<file path="config.mk">
export PLATFORM = asap7
export DESIGN_NAME = seg_scan_ctrl
export DESIGN_NICKNAME = d
export VERILOG_FILES = /design/src/rtl/seg_pkg.sv /design/src/rtl/seg_decoder.sv /design/src/rtl/seg_scan_ctrl.sv
export SDC_FILE = /design/constraint.sdc
export NUM_CORES = 1
export LEC_CHECK = 0
export ABC_AREA = 0
export BUFFER_PORTS_ARGS = -buffer_cell BUFx2_ASAP7_75t_R
export CORE_MARGIN = 1
export CORE_UTILIZATION = 56
export CORNER = BC
export CTS_BUF_LIST = BUFx4_ASAP7_75t_R BUFx8_ASAP7_75t_R
export DETAILED_ROUTE_END_ITERATION = 8
export PLACE_DENSITY = 0.81
export SLEW_MARGIN = 20
export SYNTH_ARGS = -nofsm -noshare
export SYNTH_HDL_FRONTEND = slang
export SYNTH_SLANG_ARGS = --single-unit
</file>
<file path="constraint.sdc">
# times in ps, capacitances in fF
create_clock -name clk -period 490 [get_ports clk]
set_input_delay 73.5 -clock clk [delete_from_list [all_inputs] [get_ports clk]]
set_output_delay 73.5 -clock clk [all_outputs]
set_load 1 [all_outputs]
</file>
<file path="src/rtl/seg_pkg.sv">
// Shared constants and the frame record for the 6-digit 7-segment scan controller.
// Segment codes are active-low {dp,g,f,e,d,c,b,a}.
package seg_pkg;

   localparam int NUM_DIG = 6;

   localparam logic [7:0] SEG_0     = 8'hC0;
   localparam logic [7:0] SEG_1     = 8'hF9;
   localparam logic [7:0] SEG_2     = 8'hA4;
   localparam logic [7:0] SEG_3     = 8'hB0;
   localparam logic [7:0] SEG_4     = 8'h99;
   localparam logic [7:0] SEG_5     = 8'h92;
   localparam logic [7:0] SEG_6     = 8'h82;
   localparam logic [7:0] SEG_7     = 8'hF8;
   localparam logic [7:0] SEG_8     = 8'h80;
   localparam logic [7:0] SEG_9     = 8'h90;
   localparam logic [7:0] SEG_DASH  = 8'hBF;
   localparam logic [7:0] SEG_BLANK = 8'hFF;

   typedef struct packed {
      logic [4*NUM_DIG-1:0] bcd;
      logic [NUM_DIG-1:0]   dp;
      logic                 blank_lz;
   } frame_t;

   // Power-up frame shows a single "0" (leading zeros blanked).
   localparam frame_t FRAME_RST = '{bcd: '0, dp: '0, blank_lz: 1'b1};

endpackage

</file>
<file path="src/rtl/seg_decoder.sv">
// Combinational BCD nibble to active-low segment pattern; non-decimal nibbles show a dash.
module seg_decoder
   import seg_pkg::*;
(
   input  logic [3:0] bcd,
   input  logic       dp,
   output logic [7:0] seg
);

   always_comb begin
      // NOTE: assigning a default before the case keeps this block free of inferred latches.
      seg = SEG_DASH;
      case (bcd)
         4'd0:    seg = SEG_0;
         4'd1:    seg = SEG_1;
         4'd2:    seg = SEG_2;
         4'd3:    seg = SEG_3;
         4'd4:    seg = SEG_4;
         4'd5:    seg = SEG_5;
         4'd6:    seg = SEG_6;
         4'd7:    seg = SEG_7;
         4'd8:    seg = SEG_8;
         4'd9:    seg = SEG_9;
         default: seg = SEG_DASH;
      endcase
      if (dp) seg[7] = 1'b0;
   end

endmodule

</file>
<file path="src/rtl/seg_scan_ctrl.sv">
// 6-digit multiplexed 7-segment scan scheduler: double-buffered frame input,
// per-slot dead gap, PWM brightness and leading-zero blanking; outputs registered.
module seg_scan_ctrl
   import seg_pkg::*;
#(
   parameter int DIGIT_CYC = 50_000,
   parameter int DEAD_CYC  = 500
)
(
   input  logic                 clk,
   input  logic                 rst,
   input  logic                 din_valid,
   output logic                 din_ready,
   input  logic [4*NUM_DIG-1:0] din_bcd,
   input  logic [NUM_DIG-1:0]   din_dp,
   input  logic                 din_blank_lz,
   input  logic [2:0]           bright,
   output logic                 frame_done,
   output logic [NUM_DIG-1:0]   sel,
   output logic [7:0]           seg_dig
);

   localparam int SLICE = (DIGIT_CYC - DEAD_CYC) / 8;
   localparam int CNT_W = $clog2(DIGIT_CYC);
   localparam int IDX_W = $clog2(NUM_DIG);
   localparam logic [CNT_W-1:0] CNT_LAST = CNT_W'(DIGIT_CYC - 1);
   localparam logic [IDX_W-1:0] IDX_LAST = IDX_W'(NUM_DIG - 1);

   logic [CNT_W-1:0]   slot_cnt_q, slot_cnt_d;
   logic [IDX_W-1:0]   dig_idx_q, dig_idx_d;
   logic [2:0]         bright_q, bright_d;
   logic               pend_full_q, pend_full_d;
   frame_t             pend_q, pend_d;
   frame_t             act_q, act_d;
   logic [NUM_DIG-1:0] sel_q, sel_d;
   logic [7:0]         seg_q, seg_d;

   logic               frame_end;
   logic [31:0]        slot_ext, lit_end;
   logic               lit;
   logic               zero_run;
   logic [NUM_DIG-1:0] blank_mask;
   logic [3:0]         cur_nib;
   logic               cur_dp;
   logic [7:0]         dec_seg, glyph;

   // Slot/digit counters, brightness capture and the pending/active frame buffers.
   always_comb begin
      slot_cnt_d  = slot_cnt_q + 1'b1;
      dig_idx_d   = dig_idx_q;
      frame_end   = (dig_idx_q == IDX_LAST) && (slot_cnt_q == CNT_LAST);
      if (slot_cnt_q == CNT_LAST) begin
         slot_cnt_d = '0;
         dig_idx_d  = (dig_idx_q == IDX_LAST) ? '0 : dig_idx_q + 1'b1;
      end

      // Brightness is taken live in the slot's first cycle so that cycle already uses it.
      bright_d = (slot_cnt_q == '0) ? bright : bright_q;

      pend_d      = pend_q;
      pend_full_d = pend_full_q;
      act_d       = act_q;
      if (frame_end && pend_full_q) begin
         act_d       = pend_q;
         pend_full_d = 1'b0;
      end else if (din_valid && !pend_full_q) begin
         pend_d      = '{bcd: din_bcd, dp: din_dp, blank_lz: din_blank_lz};
         pend_full_d = 1'b1;
      end
   end

   // PWM window: dead gap first, then SLICE cycles per brightness step.
   always_comb begin
      slot_ext = 32'(slot_cnt_q);
      lit_end  = 32'(DEAD_CYC) + 32'(SLICE) * (32'(bright_d) + 32'd1);
      lit      = (slot_ext >= 32'(DEAD_CYC)) && (slot_ext < lit_end);
   end

   // A digit is blanked while it and every digit above it are zero; digit0 always shows.
   always_comb begin
      zero_run   = 1'b1;
      blank_mask = '0;
      for (int k = NUM_DIG - 1; k >= 1; k--) begin
         zero_run      = zero_run && (act_q.bcd[4*k +: 4] == 4'd0);
         blank_mask[k] = act_q.blank_lz && zero_run;
      end
   end

   assign cur_nib = act_q.bcd[{dig_idx_q, 2'b00} +: 4];
   assign cur_dp  = act_q.dp[dig_idx_q];

   seg_decoder u_dec (
      .bcd (cur_nib),
      .dp  (cur_dp),
      .seg (dec_seg)
   );

   always_comb begin
      glyph = blank_mask[dig_idx_q] ? {~cur_dp, 7'h7F} : dec_seg;
      sel_d = '1;
      seg_d = SEG_BLANK;
      if (lit) begin
         sel_d = ~(NUM_DIG'(1) << dig_idx_q);
         seg_d = glyph;
      end
   end

   always_ff @(posedge clk or negedge rst) begin
      if (!rst) begin
         slot_cnt_q  <= '0;
         dig_idx_q   <= '0;
         bright_q    <= '0;
         pend_full_q <= 1'b0;
         // NOTE: the pending payload is reset too, so nothing undefined can ever be swapped into view.
         pend_q      <= FRAME_RST;
         act_q       <= FRAME_RST;
         sel_q       <= '1;
         seg_q       <= SEG_BLANK;
      end else begin
         // NOTE: non-blocking updates make every flop sample the pre-edge values together.
         slot_cnt_q  <= slot_cnt_d;
         dig_idx_q   <= dig_idx_d;
         bright_q    <= bright_d;
         pend_full_q <= pend_full_d;
         pend_q      <= pend_d;
         act_q       <= act_d;
         sel_q       <= sel_d;
         seg_q       <= seg_d;
      end
   end

   assign din_ready  = ~pend_full_q;
   assign frame_done = frame_end;
   assign sel        = sel_q;
   assign seg_dig    = seg_q;

endmodule
</file>
### Word level (Yosys, flattened, before mapping)

Memories as Yosys holds them, arrays and structs flattened.
Index checks and enable logic that the tools add are counted.

* mux-type cells: 13
* $lt $le $gt $ge: 3
* multiply operators: 1
* shift operators: 2
* bitwise gates (word level): 4
* reductions and logical operators: 22
* add/subtract/negate cells: 4
* eq/ne operators: 2

Operator list (number)
* $shiftx 24x6->4: 1
* $logic_not 4->1: 5
* $add 9x17->18 const A: 1
* $lt 16x18->1: 1
* $mul 13x4->17 const A: 1
* $add 16x1->16 const B: 1
* $eq 16x16->1 const B: 1
* $ge 16x9->1 const B: 1
* $logic_not 16->1: 1
* $mux 16: 1
* $mux 8: 2
* $logic_and 1x1->1: 13
* $bmux 1 s3: 2
* $mux 3: 2
* $mux 6: 1
* $not 6->6: 1
* $shl 1x3->6 const A: 1
* $mux 1: 5
* $add 3x1->4 const B: 1
* $lt 3x4->1 const B: 1
* $add 3x1->3 const B: 1
* $eq 3x3->1 const B: 1
* $not 1->1: 3
* $reduce_and 2->1: 1
* 2 further kinds: 2

* memories: 1
* register bits: 99
* input port bits: 37
* ROM bits: 112

Memories
* (name not given): words 16, bits a word 7, rd ports 1, clocked after Yosys merged registers in 0, wr ports 0, line seg_decoder.sv:13 `case (bcd)`

### Logic depth before layout (Yosys ltp)

Gate-level depths: netlist (run 1).

* depth after elaboration: 10
* mapped depth: 12

### Cells and area by module

From an unflattened synthesis (run 1), not the netlist that was laid out.

* cell total of the unflattened synthesis: 545
* area total of the unflattened synthesis: 79.490 sq um

By module, submodules not included
* seg_scan_ctrl: area each 77.259 sq um, instances 1, cells an instance 521
* seg_decoder: area each 2.231 sq um, instances 1, cells an instance 24

### Worst setup path after synthesis (run 1)

OpenSTA, ideal clock, no wires.

* path type: register to register
* from: register slot_cnt_q[13]
* to: register sel_q[1] (netlist: sel[1])
* arrival time: 300.1 ps
* stages on the path, launching flop included: 11
* slack: 175.2 ps
* path buffers: 2
* data required time: 475.4 ps
* cells stage by stage: DFFASRHQNx1 -> AND5x2 -> AND4x2 -> BUFx4f -> OAI22x1 -> OR3x1 -> NAND2x1 -> AO32x1 -> AND5x1 -> BUFx2 -> AO21x2

* word-level cells in the longest chain between the ends: 8
* elaborated cells on any way between the ends: 9

Ends and longest elaborated chain
* start: declaration: line seg_scan_ctrl.sv:29 `logic [CNT_W-1:0] slot_cnt_q, slot_cnt_d;`
* start signal: assignment: line seg_scan_ctrl.sv:121 `slot_cnt_q <= slot_cnt_d;`
* $logic_not 16->1: line seg_scan_ctrl.sv:58 `bright_d = (slot_cnt_q == '0) ? bright : bright_q;`
* $mux 3: line seg_scan_ctrl.sv:58
* $add 3x1->4: line seg_scan_ctrl.sv:75 `lit_end = 32'(DEAD_CYC) + 32'(SLICE) * (32'(bright_d) + 32'd1);`
* $mul 13x4->17: line seg_scan_ctrl.sv:75
* $add 9x17->18: line seg_scan_ctrl.sv:75
* $lt 16x18->1: line seg_scan_ctrl.sv:76 `lit = (slot_ext >= 32'(DEAD_CYC)) && (slot_ext < lit_end);`
* $logic_and 1x1->1 (*): line seg_scan_ctrl.sv:76
* $mux 6 (*): line seg_scan_ctrl.sv:102 `if (lit) begin`
* net sel_d[1]: line seg_scan_ctrl.sv:35 `logic [NUM_DIG-1:0] sel_q, sel_d;`
* end signal: assignment: line seg_scan_ctrl.sv:127 `sel_q <= sel_d;`
* end: declaration: line seg_scan_ctrl.sv:35

Mark *: on every way through the listed nets, which the timed path passes. The rest lies on a longest branch.
A chain may end at the register's enable or synchronous reset.

### Worst setup path after layout (run 1)

* from: register slot_cnt_q[7]
* to: register seg_q[6] (netlist: seg_dig[6])

* word-level cells in the longest chain between the ends: 8
* elaborated cells on any way between the ends: 9

Ends and longest elaborated chain
* $logic_not 16->1: line seg_scan_ctrl.sv:58
* $mux 3: line seg_scan_ctrl.sv:58
* net bright_d[1]: line seg_scan_ctrl.sv:31 `logic [2:0] bright_q, bright_d;`
* $add 3x1->4: line seg_scan_ctrl.sv:75
* $mul 13x4->17: line seg_scan_ctrl.sv:75
* $add 9x17->18: line seg_scan_ctrl.sv:75
* $lt 16x18->1: line seg_scan_ctrl.sv:76
* $logic_and 1x1->1: line seg_scan_ctrl.sv:76
* $mux 8: line seg_scan_ctrl.sv:102
* net seg_d[6]: line seg_scan_ctrl.sv:36 `logic [7:0] seg_q, seg_d;`
* end signal: assignment: line seg_scan_ctrl.sv:128 `seg_q <= seg_d;`
* end: declaration: line seg_scan_ctrl.sv:36

The timed path passes the listed nets, and every way through them passes these cells.

==> run summary, run 1 <==
The max-capacitance violation count is 0, and the share of the clock period used by the worst path after layout is 0.7565. The initial standard-cell utilization of the core is 0.5686, and the post-detailed-placement half-perimeter wirelength is 1.052 mm. The final sum of negative setup slack is 0 ps, and the first-pass GRT wire length is 2.354 mm. The analysis attributes to cell leakage a power of 47.83 nW. Pin count of the biggest net entering global routing: 59.

The core region is 141.8 µm². The headroom to the max-slew limit came out at 0.3271. The die span in y works out to 14.00 µm. Derived from the worst setup path, the maximum achievable clock frequency is 2.698 GHz.

The delay of the slowest cell on the worst path is 69 ps. The worst path in the final design needs a cycle of 370.7 ps, including I/O delays and setup. STA puts the critical path data required time at 526 ps. For the total design power, the log shows 0.4821 mW. In this run the remaining antenna-violating nets after routing total 0. The total routing usage reported by global routing is 0.09229, and the quantity of hold-fixing buffers added after cts is 0. Once layout is done, the placed cells without fillers occupy 90.54 µm². The mean routed wirelength per cell came out at 1.830 µm. The net count of the finished layout is 719. Worst IR drop on VDD: 0.001794 V.

In the post-route analysis, the smallest setup slack over all paths is 119.3 ps. The floorplan step set the die width to 14.00 µm. Area share of the largest cell type after synthesis: 0.4655.

The clock transition at the registers of the reported paths came out at 21 ps. STA classifies the critical path endpoint as a flip-flop. For the final-report hold violation count, the log shows 0.

The share of final-layout standard cells stronger than drive strength 1 is 0.2940. The tools report the worst slack at placement as 128.9 ps. Setup violations remaining at the end of the flow were counted as 0. Clock latency on the worst-skew pair, taken at its later pin, is 50 ps. After the first detailed-routing iteration, the DRC count stood at 147. The tools report the count of pins over their slew limit as 0.

In this run, placement finished with an instance count of 759. Along the worst path, the maximum fanout reaches 15. Walking the worst path, the cells encountered are AND5x2 -> AND4x2 -> OR2x2 -> OAI21x1 -> INVx5 -> AND4x1 -> AOI211x1 -> OR3x1 -> OAI21x1 -> AO221x1.

The clock tree skew after final layout was 3.472 ps. TritonCTS built the clock tree. The repair_antennas step left the layout with diodes totalling 0. The number of standard cells in the final layout excluding fillers is 775.

The root buffer selected by CTS was BUFx4. The async set or reset register ratio after synthesis works out to 1.000. The cell at the slowest stage of the critical path was DFFASRHQNx1. The logs give 1 for the total number of yosys warnings and 44 for the floorplan row count. Among all cell types in the netlist, the one instantiated most often is DFFASRHQNx1. DFFASRHQNx1 takes more of the synthesized area than any other cell. Cell repeated most along the worst path: OAI21x1. Sorting the synthesized cells by area gives the leading types as DFFASRHQNx1 (47%), AO21x1 (6.6%), AND2x2 (4.1%).

The proportion of synthesized chip area in sequential cells is 0.4655, and the total number of clock tree sinks is 99. Compared with the post-synthesis result, the final layout area differs by 12.32%. The most used flip-flop cell after synthesis is DFFASRHQNx1.

After detailed routing, the number of vias per cell comes to 6.825. The power density over cell area is 5324 nW/µm². Via count: 5289. The tightest min-delay check is of the input pin to flip-flop type.

At the worst endpoint, the arrival time is 407 ps. The number of register bits inferred by synthesis works out to 99. Once the clock tree was built, the setup fixing pass inserted 0 buffers. The flow ran to the end, and the final reports show no timing, DRC or antenna violations. At the end of routability-driven placement, the weighted congestion stood at 0.5543.

TritonCTS created 9 clock buffers. Counting along the longest clock path gives a buffer depth of 2. The H-tree was split into 3 levels. The worst-margin pin slew came out at 215.3 ps. Setup repair after global routing left no endpoint under its margin. The final worst hold slack was 33.24 ps; the area of the mapped netlist was 80.61 µm².

Before antenna repair, the detailed router went through 3 iterations. Critical path class: flip-flop to flip-flop. The die covers 195.9 µm². The logs give 53 for the number of top-level design ports and 0 for the remaining global-route overflow. The number of distinct library cells after synthesis came out at 44. The final layout contains routed wiring with a total length of 1.418 mm. In this run the tool buffered the top-level ports with 52 buffer cells. The worst setup path is launched from a flip-flop. Each instance of the synthesized netlist takes up on average 0.1463 µm². The run gives 0 as the number of remaining DRC errors. The run gives 0.6386 as the final cell utilization of the core. The commonest cells after synthesis are DFFASRHQNx1 (99), AO21x1 (61), INVx1 (48), AND2x2 (38), NAND2x1 (36). After detailed placement, the total cell area comes to 88.75 µm². The run gives 5069 as the via count of the first global-routing pass. The tools report the synthesized instance count as 551. The post-cts repair resize count came out at 0.
-- path summary, 6_finish.rpt --
check,slack (ps),start,cells past startpoint,to
hold reg to reg,38,pend_q[25]$_DFFE_PN0P_,1,act_q[25]$_DFFE_PN0P_
setup reg to reg,119,slot_cnt_q[7]$_DFF_PN0_,10,seg_dig[6]$_DFF_PN1_
hold / removal,33,din_bcd[6],2,pend_q[13]$_DFFE_PN0P_
setup / recovery,119,slot_cnt_q[7]$_DFF_PN0_,10,seg_dig[6]$_DFF_PN1_
min in group asynchronous,65,rst,1,bright_q[1]$_DFF_PN0_
max in group asynchronous,344,rst,1,pend_q[0]$_DFFE_PN1P_
-- cell families after synthesis --
| family | count (synthesis) | synth area share |
|---|---|---|
| AOI/OAI and AO/OA | 164 | 0.2208 |
| xor gates and xnor gates | 18 | 0.03617 |
| adders and majority gates | 2 | 0.003256 |
| buffers and inverters | 82 | 0.06240 |
| DFF | 99 | 0.4655 |
| other | 1 | 0.0005426 |
| and+or+nand+nor | 185 | 0.2112 |
-- state kept, by name, indices dropped and copies added, names as in the netlist --
| signal | cells |
|---|---|
| seg_dig | 8 |
| dig_idx_q | 3 |
| pend_full_q | 1 |
| act_q | 31 |
| pend_q | 31 |
| sel | 6 |
| slot_cnt_q | 16 |
| bright_q | 3 |
-- critical path: cells and delay by family (launching register included) --
| kind | cells | cell delay, ps |
|---|---|---|
| simple gates | 5 | 167 |
| compound gates | 4 | 93 |
| flops | 1 | 69 |
| buf+inv | 1 | 18 |
-- placed cells by master, fill, tap and decap left out, types with 3 or more instances in the layout --
cell type    count
DFFASRHQNx1     99
AO21x2           3
AOI22x1          3
OA211x2         18
BUFx4           10
OR3x1           17
AO21x1          61
AND3x1          16
OR4x1            9
NAND2x1         36
NOR2x1          34
AND2x2          38
OR2x2           20
XNOR2x2         10
BUFx2           52
XOR2x2           6
INVx1           48
TIEHIx1         99
AOI21x1         25
OA21x2          22
OAI21x1         15
AOI211x1         3
OA22x2           3
BUFx8            3
AND4x1           8
-- area by class of cell --
cell class / count / area [µm²]
repair buffers: 54 / 4.024
clock inverters: 3 / 0.2479
flip-flops and latches: 99 / 37.53
fillers: 761 / 51.23
clock buffers: 13 / 1.545
multi-input cells: 369 / 38.01
well taps: 88 / 2.566
tie cells: 99 / 4.330
inverters: 50 / 2.289
-- power breakdown --
group	switching, mW	total, mW	internal (mW)	leakage, nW
clock	0.100	0.180	0.0798	1.40
sequential	0.0136	0.241	0.228	11.1
combinational	0.0319	0.0611	0.0292	35.4
-- metal layers --
layer  routed length, µm  share of wire  global-route usage
M3                   722           0.51              0.1885
M4                   146           0.10             0.02948
M6                     0              0                   0
M5                    50          0.035             0.03268
M2                   498           0.35              0.2023
M7                     0              0                   0
Power figures use the tool's default switching activity.
==> run 2: changes to the inputs <==
--- a/config.mk
+++ b/config.mk
@@ -5,14 +5,14 @@
 export SDC_FILE = /design/constraint.sdc
 export NUM_CORES = 1
 export LEC_CHECK = 0
-export ABC_AREA = 0
+export ABC_AREA = 1
 export BUFFER_PORTS_ARGS = -buffer_cell BUFx2_ASAP7_75t_R
 export CORE_MARGIN = 1
 export CORE_UTILIZATION = 56
 export CORNER = BC
 export CTS_BUF_LIST = BUFx4_ASAP7_75t_R BUFx8_ASAP7_75t_R
 export DETAILED_ROUTE_END_ITERATION = 8
-export PLACE_DENSITY = 0.81
+export PLACE_DENSITY = 0.84
 export SLEW_MARGIN = 20
 export SYNTH_ARGS = -nofsm -noshare
 export SYNTH_HDL_FRONTEND = slang
==> constraint.sdc (replaced) <==
# times in ps, capacitances in fF
create_clock -name clk -period 310 [get_ports clk]
set_input_delay 46.5 -clock clk [delete_from_list [all_inputs] [get_ports clk]]
set_output_delay 46.5 -clock clk [all_outputs]
set_load 1 [all_outputs]
==> run 2 against run 1 <==
The flow now finishes with violations (setup timing); critical endpoint is now sel[1]$_DFF_PN1_; wire length decreased by 0.42%; non-clock buffer count grew 44; final cell count is 9.7% higher; critical path depth increased by 4.
==> run summary, run 2 <==
The run finished, with violations left. The final reports fail on setup timing. For the total number of yosys warnings, the log shows 1. Setup violations remaining at the end of the flow were counted as 7. The count of nets left with antenna violations once routing finished came out at 0.

The share of the clock period used by the worst path after layout was 1.007. The H-tree was split into 3 levels. At the placement stage, the worst setup path has a slack of 1.853 ps. The clock latency on the worst-skew pair is 52 ps, and the net switching power is 0.3200 mW. The synthesized netlist occupies a cell area of 83.37 µm². Weighted congestion at the end of routability-driven global placement: 0.5717. Each instance of the synthesized netlist takes up on average 0.1447 µm².

The net count of the finished layout is 794. The design draws 0.9333 mW. After detailed routing, the average wire length per cell comes to 1.661 µm. After detailed routing, the number of vias per cell comes to 6.374. The cell count after synthesis came out at 576. The worst setup path is captured at a flip-flop.

In this run, the number of DRC markers left after iteration 0 of detailed routing was 153. In this run the register-to-register setup slack is -2 ps. Wires add up to 1.412 mm. The die span in y was 14.20 µm; the critical-path maximum fanout was 7.

The worst-case IR drop observed on VDD is 0.003147 V. Most used flip-flop cell after synthesis: DFFASRHQNx1. The count of pins over their slew limit is 0, and the pin count of the biggest net entering global routing is 64.

The worst setup path is launched from a flip-flop. The first detailed-routing pass took 4 iterations. Clock tree synthesis selected as its root buffer the cell BUFx4. The tools report the final instance area as 99.00 µm².

The top cell types in the final layout, fill and taps aside, are DFFASRHQNx1 (99), TIEHIx1 (99), NOR2x1 (92). The filler cell count was 739; the number of distinct library cells after synthesis was 37. The proportion of synthesized chip area in sequential cells was 0.4502; the clock transition at the registers of the reported paths was 25 ps. The logic gate share of total power was 0.187. Clock skew on the completed layout was measured at 4.763 ps. The tools report the required time at the worst-slack endpoint as 346 ps. For this run, design rule violations remaining after detail routing come to 0. The first global-routing pass estimated 2.362 mm of wire. Summed over all cells, the static leakage comes to 55.19 nW. The tools report the clock tree buffer depth as 2. Critical path class: flip-flop to flip-flop.

The area share of the largest cell type after synthesis came out at 0.4502. The internal portion of the total power is 0.6133 mW. The post-route minimum period came out at 312.1 ps. For this run, the number of standard cells in the final layout without fillers is 850.

Across all hold checks on the routed design, the worst slack comes to 4.935 ps. The die covers 201.7 µm². For the number of antenna repair diodes, the log shows 0.

TritonCTS built the clock tree. The layout overhead on the synthesized area is 18.75%. Setup repair after global routing could not meet its margin everywhere. For the footprint of the flip-flops and latches, the log shows 37.53 µm². DFFASRHQNx1 takes more of the synthesized area than any other cell. Row generation in the floorplan step produced 44 rows. Most common cell in the netlist: DFFASRHQNx1. Data on the critical path arrives at its endpoint at 348 ps. By count the netlist is led by DFFASRHQNx1 (99), NOR2x1 (93), INVx1 (81), AO21x1 (74), NAND2x1 (35). The routed design uses 708 µm of M3 wire. The final cell utilization of the core is 0.6859.

In this run the horizontal extent of the chip is 14.20 µm. The async set or reset register ratio after synthesis is 1.000. The number of register bits inferred by synthesis is 99. The core region is 144.3 µm². The initial standard-cell utilization of the core was 0.5776.

The max-capacitance violation count was 0. The final-report hold violation count was 0; the sequential share of power was 0.508. The clock buffer count from CTS came out at 9. Summed over all nets, the half-perimeter wirelength after detailed placement is 1.141 mm. The tools report the via count as 5418. The number of placed instances, taps included, is 826. After detailed routing, the M4 layer carries 152 µm of wire. The count of input and output buffers is 52. The tools report the top achievable clock speed as 3.204 GHz. The largest registers in the layout are act_q x31, pend_q x31, slot_cnt_q x16.

The logs give -11.73 ps for the final sum of negative setup slack and 5094 for the via count of the first global-routing pass. The headroom to the max-slew limit came out at 0.5629. Total number of clock tree sinks: 99. The share of final-layout standard cells stronger than drive strength 1 works out to 0.2546.

In this run the worst hold path is classified as input pin to flip-flop. In the post-synthesis netlist, the biggest area contributors are DFFASRHQNx1 (45%), NOR2x1 (9.8%), AO21x1 (7.8%). The smallest setup slack after layout was -2.130 ps; the fraction of power spent switching nets was 0.3429.

Summed over all layers, the global routing overflow is 0. The power density over cell area was 9428 nW/µm²; the number of top-level design ports was 53. The total routing usage reported by global routing came out at 0.09157. For this block, wires on M2 add up to 515 µm. At the pin with the least slew margin, the transition time is 139.9 ps. The multi-input combinational cells in the finished layout cover a total of 40.08 µm². The clock network power share is 0.305. Summing all placed instances gives a cell area of 95.47 µm².
[run 2: cell count changes after synthesis, moves of 10 or more]
| cell | change |
|---|---|
| NOR2x1 | +59 |
| NAND2x2 | +12 |
| OAI21x1 | +12 |
| OA21x2 | -10 |
| AND2x2 | -27 |
| OR2x2 | -20 |
| INVx1 | +33 |
| OR3x1 | -17 |
| AO21x1 | +13 |
| NAND3x2 | +10 |
| OA211x2 | -14 |
[run 2: layer usage]
layer | vias to the layer above | global-route usage | share of wire
M7 | - | 0 | 0
M6 | 0 | 0 | 0
M5 | 0 | 0.02426 | 0.025
M4 | 35 | 0.02225 | 0.11
M3 | 336 | 0.1833 | 0.50
M2 | 2957 | 0.2192 | 0.36
M1 | 2090 | - | -
[run 2: cell type report]
type,instances,share of cell area
Clock buffer,10,0.01105
Clock inverter,6,0.01060
Inverter,84,0.03756
Multi-Input combinational cell,366,0.4049
Sequential cell,99,0.3791
Tap cell,88,0.02592
Tie cell,99,0.04374
Timing Repair Buffer,98,0.08719
[run 2: critical path: stages, from the launching register on]
cell and delay, ps:
DFFASRHQNx1 52, NAND2x2 16, NOR2x2 15, NAND2x2 17
INVx2 8, NAND2x2 13, OAI21x1 25, XNOR2x2 33
XOR2x1 24, NOR2x2 13, NAND2x2 9, NOR2x2 10
OAI21x1 17, BUFx10 26, NAND3x2 13
[run 2: worst paths after layout]
| path | from | end | cells after the start |
|---|---|---|---|
| worst max-delay path | slot_cnt_q[10]$_DFF_PN0_ | sel[1]$_DFF_PN1_ | 14 |
| worst min-delay path | din_bcd[11] | pend_q[18]$_DFFE_PN0P_ | 2 |
| worst max register to register | slot_cnt_q[10]$_DFF_PN0_ | sel[1]$_DFF_PN1_ | 14 |
| worst min register to register | pend_q[9]$_DFFE_PN0P_ | act_q[9]$_DFFE_PN0P_ | 1 |
| max in group asynchronous | rst | pend_q[4]$_DFFE_PN0P_ | 2 |
| min in group asynchronous | rst | pend_q[25]$_DFFE_PN0P_ | 1 |
[run 2: what timing repair did]
item                                    4_1_cts  5_1_grt
pin swaps                                     3        9
cloned                                        0        1
endpoints found under the setup margin       13       14
gates resized for setup                       1        9
setup buffers                                 2        5
hold buffers                                  0        0
[run 2: cell families (layout without fill, tap and decap cells)]
kind of cell,count (synthesis),count (layout),synth area share
AND/OR/NAND/NOR,199,199,0.2545
AO/OA/AOI/OAI,147,147,0.1819
buffers and inverters,110,198,0.07538
flip-flops,99,99,0.4502
XOR/XNOR,16,16,0.03130
adder cells (fa/ha/maj),4,4,0.006296
other,1,99,0.0005247
[run 2: power by group through the flow]
stage / registers (mW) / logic (mW) / clock network (mW)
after floorplan: 0.480 / 0.137 / 0
after global placement: 0.485 / 0.167 / 0
after detailed placement: 0.486 / 0.170 / 0
after CTS: 0.475 / 0.172 / 0.287
after global routing: 0.478 / 0.184 / 0.300
final: 0.474 / 0.174 / 0.285
==> run 3: changes to the inputs <==
--- a/config.mk
+++ b/config.mk
@@ -12,6 +12,7 @@
 export CORNER = BC
 export CTS_BUF_LIST = BUFx4_ASAP7_75t_R BUFx8_ASAP7_75t_R
 export DETAILED_ROUTE_END_ITERATION = 8
+export MAX_ROUTING_LAYER = M5
 export PLACE_DENSITY = 0.84
 export SLEW_MARGIN = 20
 export SYNTH_ARGS = -nofsm -noshare
==> run 3 against run 2 <==
The flow now finishes without violations; maximum frequency grew 1.2%; global-route usage grew 2.9 points; non-clock buffer count grew 3; total power is 2.9% lower; via count fell by 0.68%; register-to-register slack improved by 4 ps; final cell count grew 0.35%; count of clock-buffer cells in the layout decreased by 1; critical path type unchanged.
==> run summary, run 3 (synthesis gave the netlist of run 2 again) <==
Based on the critical path, the design can be clocked at up to 3.241 GHz. The critical path is of the flip-flop to flip-flop type. For the final database, setup skew stands at 4.095 ps. Most crowded layer after global routing: M2. The initial standard-cell utilization of the core came out at 0.5776.

The routed design has 1.439 mm of wire. Total instance count after detailed placement: 826. The final sum of negative setup slack was 0 ps. For the count of pins over their slew limit, the log shows 0. In the final layout, the registers with the most flip-flops are act_q x31, pend_q x31, slot_cnt_q x16. In this run the worst path has a maximum fanout of 6.

Excluding fillers, the count of instances in the completed layout stands at 853. The signal on the critical path passes through NAND2x1 -> NOR2x1 -> NAND2x2 -> INVx2 -> NAND2x2 -> OAI21x1 -> AOI21x1 -> AO21x1 -> XOR2x2 -> NAND2x2 -> NOR2x2 -> OAI21x1 -> BUFx4f -> NAND3x2. The tools report the first-pass GRT wire length as 2.387 mm. For the core area, the log shows 144.3 µm². For this block, the initial DRC count from the detailed router was 177. The root buffer cell chosen for the clock tree is BUFx4.

The initialized floorplan defines 44 standard-cell rows. Leaving out fill and tap cells, the most frequent cells in the layout are DFFASRHQNx1 (99), TIEHIx1 (99), NOR2x1 (92). The worst path needs 308.5 ps of the cycle, external delays included.

The number of top-level design ports was 53; the required time at the worst-slack endpoint was 347 ps. The layout has 709 filler cells. In this run the power spent charging and discharging nets is 0.3129 mW. The die footprint is 201.7 µm², and the first-pass iteration count of the detailed router is 4. The fraction of power spent switching nets is 0.3453. The run finished with clean final reports. TritonCTS built the clock tree. The logs give 0 for the final-report hold violation count and 51 ps for the clock latency on the worst-skew pair. The completed layout was analyzed and its total power is 0.9063 mW. The number of antenna repair diodes is 0, and the share of the clock period used by the worst path after layout is 0.9952. The logic gate share of total power came out at 0.188. IR analysis of the VDD net gives a maximum drop of 0.002890 V. Dividing the detail-routed wire length by the instance count gives 1.687 µm. The count of buffers added on input and output ports is 52. The element type at the critical path start was a flip-flop.

For the routing usage on M2, the log shows 0.2217. The share of final-layout standard cells stronger than drive strength 1 is 0.2536, and the via count is 5381. The logs give 345 ps for the arrival time of the worst setup path and 0 for the number of remaining DRC errors.

For the final cell utilization of the core, the log shows 0.6797. Max-cap violations in this run came to 0. For the pin with the worst max-slew slack, the measured transition is 138.4 ps. The global-route M4 utilization is 0.02005, and the horizontal die dimension is 14.20 µm. Setup repair after global routing could not meet its margin everywhere. For the clock network power share, the log shows 0.288.

For this design, the slowest cell found on the critical path is DFFASRHQNx1. Pin count of the biggest net entering global routing: 64. The remaining global-route overflow is 0, and the post-detailed-placement half-perimeter wirelength is 1.159 mm.

The sort of element at the end of the critical path is a flip-flop. The internal power is 0.5933 mW, and the final antenna-violating net count is 0. For the smallest setup slack after layout, the log shows 1.486 ps.

The worst hold path belongs to the class input pin to flip-flop. For this design, the sink count on the clock tree is 99. Across the whole layout, storage elements account for 37.53 µm². The delay of the slowest cell on the worst path works out to 53 ps. The quantity of hold-fixing buffers added after cts was 0.

The headroom to the max-slew limit is 0.5676. Setup violations remaining at the end of the flow were counted as 0. In the final layout, the multi-input gates occupy 39.64 µm². Cell repeated most along the worst path: NAND2x2.

The number of clock buffers added by TritonCTS is 9. In the routed layout, each cell is associated on average with a via count of 6.308. For the total routing usage reported by global routing, the log shows 0.1208. In the final design database the tool counted 797 nets.

The weighted congestion at the end of routability-driven global placement was 0.6253; the total number of H-tree levels was 3. The area growth from synthesis to layout is 17.68%. The leakage dissipation was 54.62 nW. The clock transition at the registers of the reported paths was 23 ps. For the via count of the first global-routing pass, the log shows 5112. For the M3 routing resource usage after global routing, the log shows 0.1853. The die span in y was 14.20 µm.

The power density over cell area is 9238 nW/µm². Before CTS, the worst setup slack after placement is 1.978 ps. The logs give 0.524 for the sequential share of power and 2 for the clock tree buffer depth.
[run 3: cell count changes in the layout (fill, tap and decap cells not counted), moves of 2 or more]
cell	delta
BUFx6f	+2
NAND3x1	+3
NAND3x2	-3
BUFx3	+2
INVx2	+2
[run 3: cell type report]
cell class                 count  share of cell area
clock buffer                   9            0.009362
tap                           88             0.02616
clock inverter                 7            0.008471
timing repair buffer         101             0.08738
tie                           99             0.04414
inverter                      84             0.03790
sequential                    99              0.3825
multi-input combinational    366              0.4041
[run 3: path summary, 6_finish.rpt]
path / from / end / slack (ps) / cells past startpoint
hold / removal: din_bcd[12] / pend_q[19]$_DFFE_PN0P_ / 6 / 2
hold reg to reg: pend_q[9]$_DFFE_PN0P_ / act_q[9]$_DFFE_PN0P_ / 40 / 1
min in group asynchronous: rst / pend_q[25]$_DFFE_PN0P_ / 18 / 1
setup / recovery: slot_cnt_q[6]$_DFF_PN0_ / seg_dig[4]$_DFF_PN1_ / 1 / 14
max in group asynchronous: rst / pend_q[7]$_DFFE_PN0P_ / 216 / 2
setup reg to reg: slot_cnt_q[6]$_DFF_PN0_ / seg_dig[4]$_DFF_PN1_ / 1 / 14
[run 3: power groups by stage]
| stage | Clock, mW | Combinational [mW] | Sequential (mW) |
|---|---|---|---|
| 2_1_floorplan | 0 | 0.137 | 0.480 |
| 3_3_place_gp | 0 | 0.165 | 0.485 |
| 3_5_place_dp | 0 | 0.168 | 0.487 |
| 4_1_cts | 0.262 | 0.169 | 0.476 |
| 5_1_grt | 0.277 | 0.180 | 0.479 |
| 6_report | 0.261 | 0.170 | 0.475 |
[run 3: per-stage QoR]
stage          instance area, µm²  hold WS (ps)
2_1_floorplan               87.63         20.71
3_3_place_gp                95.24         39.31
3_5_place_dp                95.24         39.70
4_1_cts                     97.19         4.469
5_1_grt                     98.11         2.763
6_report                    98.11         5.782
[run 3: metal layers]
metal	up-vias	wire length (µm)
M7	-	0
M6	0	0
M5	0	39
M4	35	138
M3	317	722
M2	2930	537
M1	2099	-
[run 3: repair_timing]
item	CTS	global route
gates cloned	0	0
setup endpoints to repair	5	14
pin swaps	2	17
gates resized for setup	1	2
setup buffers	2	9
[run 3: worst max-delay path, delay by kind of cell, from the launching register on]
family / cells / cell delay (ps)
compound gates: 4 / 86
flops: 1 / 53
buf+inv: 2 / 32
simple gates: 7 / 91
xor+xnor: 1 / 28
